`config.mk`:
```
export PLATFORM = asap7
export DESIGN_NAME = imem_fetch_bridge_flat
export DESIGN_NICKNAME = d
export VERILOG_FILES = /design/src/rtl/imem_fetch_bridge_if.sv /design/src/rtl/imem_fetch_bridge.sv /design/src/flat_wrapper.sv
export SDC_FILE = /design/constraint.sdc
export NUM_CORES = 1
export LEC_CHECK = 0
export BUFFER_PORTS_ARGS = -buffer_cell BUFx2_ASAP7_75t_R
export CORE_MARGIN = 0.75
export CORE_UTILIZATION = 46
export CORNER = BC
export CTS_CLUSTER_DIAMETER = 50
export CTS_CLUSTER_SIZE = 30
export DETAILED_ROUTE_END_ITERATION = 8
export HOLD_SLACK_MARGIN = 15.0
export PLACE_DENSITY_LB_ADDON = 0.08
export SETUP_SLACK_MARGIN = 30.0
export SYNTH_ARGS = -nofsm -noshare
export SYNTH_HDL_FRONTEND = slang
export SYNTH_SLANG_ARGS = --single-unit
```
`constraint.sdc`:
```
# times in ps, capacitances in fF
create_clock -name clk -period 200 [get_ports clk]
set_clock_uncertainty 10 [all_clocks]
set_input_delay 20 -clock clk [delete_from_list [all_inputs] [get_ports clk]]
set_output_delay 20 -clock clk [all_outputs]
set_load 1 [all_outputs]
```
`src/rtl/imem_fetch_bridge_if.sv`:
```
// Fetch-side and SRAM port A signals of the instruction fetch bridge.
// master: core plus SRAM environment; slave: the bridge itself.
interface imem_fetch_bridge_if;
    logic        imem_read_i;
    logic [31:0] imem_addr_i;
    logic [31:0] imem_rdata_o;
    logic        imem_done_o;
    logic        imem_fault_o;
    logic        mem_read_o;
    logic [31:0] mem_addr_o;
    logic [31:0] mem_rdata_i;
    logic [31:0] fetch_count_o;

    modport master (
        output imem_read_i, imem_addr_i, mem_rdata_i,
        input  imem_rdata_o, imem_done_o, imem_fault_o,
        input  mem_read_o, mem_addr_o, fetch_count_o
    );

    modport slave (
        input  imem_read_i, imem_addr_i, mem_rdata_i,
        output imem_rdata_o, imem_done_o, imem_fault_o,
        output mem_read_o, mem_addr_o, fetch_count_o
    );
endinterface

```
`src/rtl/imem_fetch_bridge.sv`:
```
// Converts the core's level-held fetch request into a single SRAM read strobe,
// waits a fixed latency, returns the word with a done pulse and counts fetches.
//
// state | meaning
// IDLE  | waiting for imem_read_i; latches address and checks for a fault
// REQ   | one-cycle SRAM read strobe, latency counter loaded
// WAIT  | counting down the SRAM latency, captures data at zero
// RESP  | done pulse with captured word, fetch counter increments
// FAULT | done pulse with fault flag, memory untouched
module imem_fetch_bridge #(
    parameter int unsigned MEM_LATENCY = 1,
    parameter int unsigned SIZE_BYTES  = 425984
) (
    input logic                clk,
    input logic                rst,
    imem_fetch_bridge_if.slave bus
);
    if (MEM_LATENCY < 1 || MEM_LATENCY > 15) begin : g_bad_latency
        $error("imem_fetch_bridge: MEM_LATENCY must be in 1..15");
    end

    typedef enum logic [2:0] {
        IDLE,
        REQ,
        WAIT,
        RESP,
        FAULT
    } state_t;

    state_t      state;
    state_t      state_nxt;
    logic [31:0] addr_q;
    logic [31:0] rdata_q;
    logic [31:0] fetch_count;
    logic [3:0]  lat_cnt;
    logic        addr_fault;

    assign addr_fault = (bus.imem_addr_i[1:0] != 2'b00) ||
                        (bus.imem_addr_i >= 32'(SIZE_BYTES));

    always_ff @(posedge clk) begin
        if (rst) begin
            state <= IDLE;
        end else begin
            state <= state_nxt;
        end
    end

    always_comb begin
        state_nxt = state;
        unique case (state)
            IDLE: begin
                if (bus.imem_read_i) begin
                    state_nxt = addr_fault ? FAULT : REQ;
                end
            end
            REQ:   state_nxt = WAIT;
            WAIT: begin
                if (lat_cnt == 4'd0) begin
                    state_nxt = RESP;
                end
            end
            RESP:  state_nxt = IDLE;
            FAULT: state_nxt = IDLE;
            default: state_nxt = IDLE;
        endcase
    end

    // Faulted fetches clear the returned word so the core never sees stale data.
    always_ff @(posedge clk) begin
        if (rst) begin
            addr_q      <= '0;
            rdata_q     <= '0;
            fetch_count <= '0;
            lat_cnt     <= '0;
        end else begin
            unique case (state)
                IDLE: begin
                    if (bus.imem_read_i) begin
                        addr_q <= bus.imem_addr_i;
                        if (addr_fault) begin
                            rdata_q <= '0;
                        end
                    end
                end
                REQ: lat_cnt <= 4'(MEM_LATENCY - 1);
                WAIT: begin
                    if (lat_cnt == 4'd0) begin
                        rdata_q <= bus.mem_rdata_i;
                    end else begin
                        lat_cnt <= lat_cnt - 4'd1;
                    end
                end
                RESP: fetch_count <= fetch_count + 32'd1;
                default: ;
            endcase
        end
    end

    assign bus.mem_read_o    = (state == REQ);
    assign bus.mem_addr_o    = addr_q;
    assign bus.imem_done_o   = (state == RESP) || (state == FAULT);
    assign bus.imem_fault_o  = (state == FAULT);
    assign bus.imem_rdata_o  = rdata_q;
    assign bus.fetch_count_o = fetch_count;
endmodule

```
`src/flat_wrapper.sv`:
```
// flat-port wrapper written by rule: the top's interface ports become plain ports
module imem_fetch_bridge_flat 
#(
    parameter int unsigned MEM_LATENCY = 1,
    parameter int unsigned SIZE_BYTES  = 425984
)
  (clk, rst, bus_imem_read_i, bus_imem_addr_i, bus_mem_rdata_i, bus_imem_rdata_o, bus_imem_done_o, bus_imem_fault_o, bus_mem_read_o, bus_mem_addr_o, bus_fetch_count_o);
  imem_fetch_bridge_if bus_i ();
  input logic clk;
  input logic rst;
  input wire logic [$bits(bus_i.imem_read_i)-1:0] bus_imem_read_i;
  input wire logic [$bits(bus_i.imem_addr_i)-1:0] bus_imem_addr_i;
  input wire logic [$bits(bus_i.mem_rdata_i)-1:0] bus_mem_rdata_i;
  output wire logic [$bits(bus_i.imem_rdata_o)-1:0] bus_imem_rdata_o;
  output wire logic [$bits(bus_i.imem_done_o)-1:0] bus_imem_done_o;
  output wire logic [$bits(bus_i.imem_fault_o)-1:0] bus_imem_fault_o;
  output wire logic [$bits(bus_i.mem_read_o)-1:0] bus_mem_read_o;
  output wire logic [$bits(bus_i.mem_addr_o)-1:0] bus_mem_addr_o;
  output wire logic [$bits(bus_i.fetch_count_o)-1:0] bus_fetch_count_o;
  assign bus_i.imem_read_i = bus_imem_read_i;
  assign bus_i.imem_addr_i = bus_imem_addr_i;
  assign bus_i.mem_rdata_i = bus_mem_rdata_i;
  assign bus_imem_rdata_o = bus_i.imem_rdata_o;
  assign bus_imem_done_o = bus_i.imem_done_o;
  assign bus_imem_fault_o = bus_i.imem_fault_o;
  assign bus_mem_read_o = bus_i.mem_read_o;
  assign bus_mem_addr_o = bus_i.mem_addr_o;
  assign bus_fetch_count_o = bus_i.fetch_count_o;
  imem_fetch_bridge #(.MEM_LATENCY(MEM_LATENCY), .SIZE_BYTES(SIZE_BYTES)) u_core (.clk(clk), .rst(rst), .bus(bus_i));
endmodule
```
==> qor.yml, run 1 <==
syn-num-nets: 638
hold_class: "primary input to register"
synth_warnings: 1
gp_congestion: 0.583
rows: 46
grt_max_degree: 63
grt_pass1_vias: 6760
die_height_um: 14.0
placed_area_sq_um: 96.0
period_needed_ps: 219
setup_tns_ps: -631
drt-initial-drc-count: 88
worstMarginPinSlew_ps: 98.0
port_buffers: 165
m3_length_mm: 1.13
dp_hpwl_mm: 1.16
cp.required_ps: 232
cts.path.max_buffers: 2
crit_type: "register to register"
start_util_pct: 46.5
cpPeakStageDelay_ps: 50
grt_pass1_wl_mm: 3.05
path_clk_slew_ps: 26
fill_cells: 626
drv_slew: 0
ant_nets: 0
clock_latency_ps: 51
drive_gt1_share_pct: 66.2
drc_errors: 0
synth_area_leader_cell: "DFFHQNx1"
cts_tree: "done"
core_sq_um: 155
worst_hold_slack_ps: 19.9
outcome: "finished, violations left"
syn-instance-count: 571
relSlewSlack_pct: 69.4
viasPerCell: 6.14
nets: 1161
ys_seq_area_share_pct: 41.7
cts-root-buf: "BUFx4"
hold_violations: 0
peakVddDrop_uv: 5780
fin_util_pct: 80.8
maxCapViolCount: 0
synth_area_sq_um: 72.0
routed.top_layer: "M5"
rsz0062_at_grt: "yes"
dr_total_vias: 7314
fin_area_sq_um: 125
fin_crit_sh_pct: 109
wl_per_cell_um: 1.83
cellLeakagePower_nw: 89.6
dr.pass1.iters: 4
numCtsBuffers: 9
clock_sinks: 103
violations: "setup timing"
die-area_sq_um: 196
power_density_mw_per_mm2: 13500
crit_family: "buffers and inverters"
start_kind: "register"
drt_wl_total_mm: 2.18
grt_overflow_total: 0
path_buf_inv: 3
max_freq_mhz: 4570
wl_m2_um: 769
num_antenna_cells: 0
h-tree-depth: 3
crit_fanout: 9
fp.dieW_um: 14.0
pin_count: 166
path_cells: "BUFx3 > AND2x2 > AO31x2 > OA21x2 > BUFx12f > BUFx6f > OR3x1 > NAND2x1"
setup_slack_ps: -18.6
avgSynthCellArea_sq_um: 0.126
wl_m4_um: 186
synth_seq_cells: 103
cp.arrival_ps: 251
dp_slack_ps: -16.8
crit_path_end_kind: "register"
area_growth_pct: 74.0
synth_top_area_share_pct: 41.7
yosys-top-cells-area: "DFFHQNx1, OR3x1, NAND3x1"
ys_types: 28
setup_violations: 58
crit_slowest_cell: "DFFHQNx1"
gr-usage-all-layers_pct: 11.9
## path summary, 6_finish.rpt
kind                            start                     endpoint  slack [ps]  cells after the start
hold / removal    bus_mem_rdata_i[26]  u_core.bus.imem_rdata_o[26]          20                      7
setup / recovery      u_core.state[0]  u_core.bus.imem_rdata_o[10]         -19                      8
hold reg to reg     u_core.lat_cnt[3]            u_core.lat_cnt[3]          34                      2
setup reg to reg      u_core.state[0]  u_core.bus.imem_rdata_o[10]         -19                      8
## state kept, by name (all words and copies together), names as in the netlist
| signal | count |
|---|---|
| u_core.bus.fetch_count_o | 32 |
| u_core.lat_cnt | 4 |
| u_core.bus.mem_addr_o | 32 |
| u_core.bus.imem_rdata_o | 32 |
| u_core.state | 3 |
## worst min-delay path, stage by stage
cell and delay (ps):
BUFx2 10, BUFx2 12, BUFx2 12, BUFx2 12, BUFx2 14, NAND3x2 10, NAND2x1 5
## timing repair
item / in CTS / in global routing
endpoints found under the hold margin: 92 / 44
gates resized for setup: 39 / 50
setup buffers: 28 / 11
endpoints found under the setup margin: 103 / 111
pin swaps: 33 / 34
hold buffers: 185 / 76
gates cloned: 1 / 5
## cell families (layout without fill, tap and decap cells)
logic type	after synthesis	in the layout	synth area share, %
buf+inv	142	670	10.2
simple gates	250	250	34.9
compound gates	65	65	10.7
xor+xnor	11	11	2.45
flops	103	103	41.7
## routing by layer
layer,global-route usage [%],up-vias
M2,25.7,3873
M6,0,0
M7,0,-
M3,24.9,449
M5,4.08,0
M4,3.39,105
M1,-,2887
## cell type report
class / instances / area, sq um / area share (%)
inverters: 107 / 4.90 / 3.91
clock buffers: 10 / 1.36 / 1.08
clock inverters: 6 / 1.52 / 1.21
flip-flops and latches: 103 / 30.0 / 24.0
repair buffers: 547 / 45.5 / 36.4
well taps: 92 / 2.68 / 2.14
multi-input cells: 326 / 39.2 / 31.3
## stage by stage
step / total power, mW / cells
after floorplan: 0.961 / 571
after global placement: 1.03 / 869
after detailed placement: 1.04 / 869
after CTS: 1.63 / 1099
after global routing: 1.72 / 1191
final: 1.69 / 1191
## cells in the final DEF (no fill, tap or decap), drive strengths merged
cell type / synthesis / final
NOR2: 6 / 6
NAND3: 32 / 32
CKINVDC: 0 / 4
AOI211: 1 / 1
AND2: 14 / 14
AO31: 1 / 1
AOI21: 5 / 5
DFFHQN: 103 / 103
BUF: 35 / 557
OR2: 39 / 39
OR3: 61 / 61
OR4: 23 / 23
OA211: 34 / 34
NAND2: 39 / 39
OA21: 9 / 9
AO21: 2 / 2
AND4: 4 / 4
XNOR2: 11 / 11
NOR3: 3 / 3
OAI21: 12 / 12
OR5: 8 / 8
INV: 107 / 109
AND3: 21 / 21
OA31: 1 / 1
## power breakdown
group / internal, mW / switching (mW)
clock: 0.205 / 0.312
sequential: 0.793 / 0.00602
combinational: 0.222 / 0.147
total: 1.22 / 0.466
## synthesized netlist by cell type
| cell | n |
|---|---|
| OR5x1 | 8 |
| AND4x1 | 4 |
| OA31x2 | 1 |
| OAI21x1 | 12 |
| OR2x2 | 38 |
| OR3x4 | 1 |
| DFFHQNx1 | 103 |
| NAND3x1 | 32 |
| NOR2x1 | 6 |
| OR4x2 | 1 |
| AOI21x1 | 5 |
| AND3x1 | 21 |
| XNOR2x2 | 11 |
| OR2x4 | 1 |
| BUFx4f | 1 |
| OA21x2 | 9 |
| OA211x2 | 34 |
| NAND2x1 | 39 |
| BUFx3 | 6 |
| AO31x2 | 1 |
| OR4x1 | 22 |
| INVx1 | 107 |
| OR3x1 | 60 |
| AND2x2 | 14 |
| AO21x1 | 2 |
| NOR3x1 | 3 |
| BUFx2 | 28 |
| AOI211x1 | 1 |
Note: power is estimated with default switching activity, not from simulation.
==> run 2, diff against run 1 <==
--- a/config.mk
+++ b/config.mk
@@ -14,7 +14,6 @@
 export DETAILED_ROUTE_END_ITERATION = 8
 export HOLD_SLACK_MARGIN = 15.0
 export PLACE_DENSITY_LB_ADDON = 0.08
-export SETUP_SLACK_MARGIN = 30.0
 export SYNTH_ARGS = -nofsm -noshare
 export SYNTH_HDL_FRONTEND = slang
 export SYNTH_SLANG_ARGS = --single-unit
==> qor.yml, run 2 (synthesis results as in run 1) <==
fin_util_pct: 78.3
path_clk_slew_ps: 24
nets: 1132
p_switching_mw: 0.467
max_freq_mhz: 4580
dp_hpwl_mm: 1.15
dp_slack_ps: -15.6
worst_hold_slack_ps: 17.2
setup_slack_ps: -18.3
cellLeakagePower_nw: 84.4
cp.required_ps: 233
setup_violations: 66
grt_overflow_total: 0
dp.cells: 864
drt-initial-drc-count: 80
maxCapViolCount: 0
start_util_pct: 46.5
outcome: "finished, violations left"
port_buffers: 165
instances_no_fill: 1162
period_needed_ps: 218
dr_total_vias: 7180
grt_pass1_vias: 6577
cts-root-buf: "BUFx4"
cts.path.max_buffers: 2
numCtsBuffers: 9
clock_latency_ps: 53
setup_tns_ps: -553
drive_gt1_share_pct: 64.1
crit_family: "buffers and inverters"
cp.arrival_ps: 251
crit_type: "register to register"
drv_slew: 0
p_sw_share_pct: 26.8
wl_per_cell_um: 1.79
drt_wl_total_mm: 2.08
drc_errors: 0
final_cell_mix: "BUFx2, INVx1, DFFHQNx1, BUFx3, OR3x1"
grt_pass1_wl_mm: 2.94
clock_sinks: 103
start_kind: "register"
area_growth_pct: 68.5
crit_fanout: 5
peakVddDrop_uv: 6790
die_height_um: 14.0
grt_max_degree: 63
internal-power_mw: 1.28
rows: 46
cpPeakStageDelay_ps: 45
dr.pass1.iters: 4
die-area_sq_um: 196
clockPowerShare_pct: 33.6
power_density_mw_per_mm2: 14400
crit_slowest_cell: "DFFHQNx1"
share_comb_of_total_power_pct: 20.6
num_antenna_cells: 0
cts_tree: "done"
path_cells: "BUFx3 > AND4x2 > AO31x2 > OA21x2 > BUFx6f > BUFx6f > BUFx6f > NAND3x2 > NAND2x1"
relSlewSlack_pct: 71.8
core_sq_um: 155
violations: "setup timing"
crit_path_frequent_cell: "BUFx6f"
fin_crit_sh_pct: 109
path_buf_inv: 4
final_common_cell: "BUFx2"
rsz0062_at_grt: "yes"
hold_violations: 0
viasPerCell: 6.18
fill_cells: 647
ant_nets: 0
crit_path_end_kind: "register"
gp_congestion: 0.565
gr-usage-all-layers_pct: 11.4
fp.dieW_um: 14.0
pin_count: 166
hold_class: "primary input to register"
h-tree-depth: 3
worstMarginPinSlew_ps: 90.2
p_seq_share_pct: 45.9
-- run 2: cell count changes in the layout (fill, tap and decap cells not counted), sizes merged --
| cell | before | now |
|---|---|---|
| BUF | 557 | 529 |
| CKINVDC | 4 | 3 |
-- run 2: per-stage QoR --
step | cell area, sq um | power (mW)
6_report | 121 | 1.74
5_1_grt | 121 | 1.78
4_1_cts | 114 | 1.69
3_5_place_dp | 95.6 | 1.04
3_3_place_gp | 95.6 | 1.04
2_1_floorplan | 77.1 | 0.961
-- run 2: path summary, 6_finish.rpt --
check | startpoint | to | slack (ps) | cells after the start
max | u_core.state[2] | u_core.bus.imem_rdata_o[16] | -18 | 9
min | bus_imem_addr_i[0] | u_core.bus.mem_addr_o[0] | 17 | 5
max reg2reg | u_core.state[2] | u_core.bus.imem_rdata_o[16] | -18 | 9
min reg2reg | u_core.lat_cnt[3] | u_core.lat_cnt[3] | 33 | 2
-- run 2: final cells by class --
cell class                      count  area [sq um]  share of cell area, %
Multi-Input combinational cell    326          39.0                   32.2
Inverter                          107          4.75                   3.92
Clock inverter                      5          1.24                   1.02
Clock buffer                       11          1.79                   1.48
Tap cell                           92          2.68                   2.21
Timing Repair Buffer              518          41.7                   34.4
Sequential cell                   103          30.0                   24.8
-- run 2: worst register-to-register path, stage delays in order, from the launching register on --
cell      delay, ps
DFFHQNx1         45
BUFx3            17
AND4x2           26
AO31x2           20
OA21x2           27
BUFx6f           19
BUFx6f           14
BUFx6f           14
NAND3x2           8
NAND2x1          10
-- run 2: per-layer routing --
metal  vias up  share of wire [%]  track usage [%]  routed length [um]
M7           -                  0                0                   0
M6           0                  0                0                   0
M5           0                4.0             3.42                  84
M4         105                8.4             3.41                 176
M3         445                 52             23.6                1080
M2        3800                 36             24.9                 743
M1        2830                  -                -                   -
-- run 2: timing repair --
item	CTS	global route
endpoints found under the setup margin	57	81
gates cloned	1	2
gates resized for setup	18	11
hold buffers	180	79
endpoints found under the hold margin	91	55
pin swaps	22	26
setup buffers	15	5
-- run 2: power by group through the flow --
stage,Combinational (mW),Sequential (mW),Clock [mW]
finish,0.358,0.799,0.585
global route,0.369,0.800,0.610
CTS,0.301,0.799,0.586
detailed placement,0.211,0.830,0
global placement,0.209,0.830,0
floorplan,0.131,0.829,0
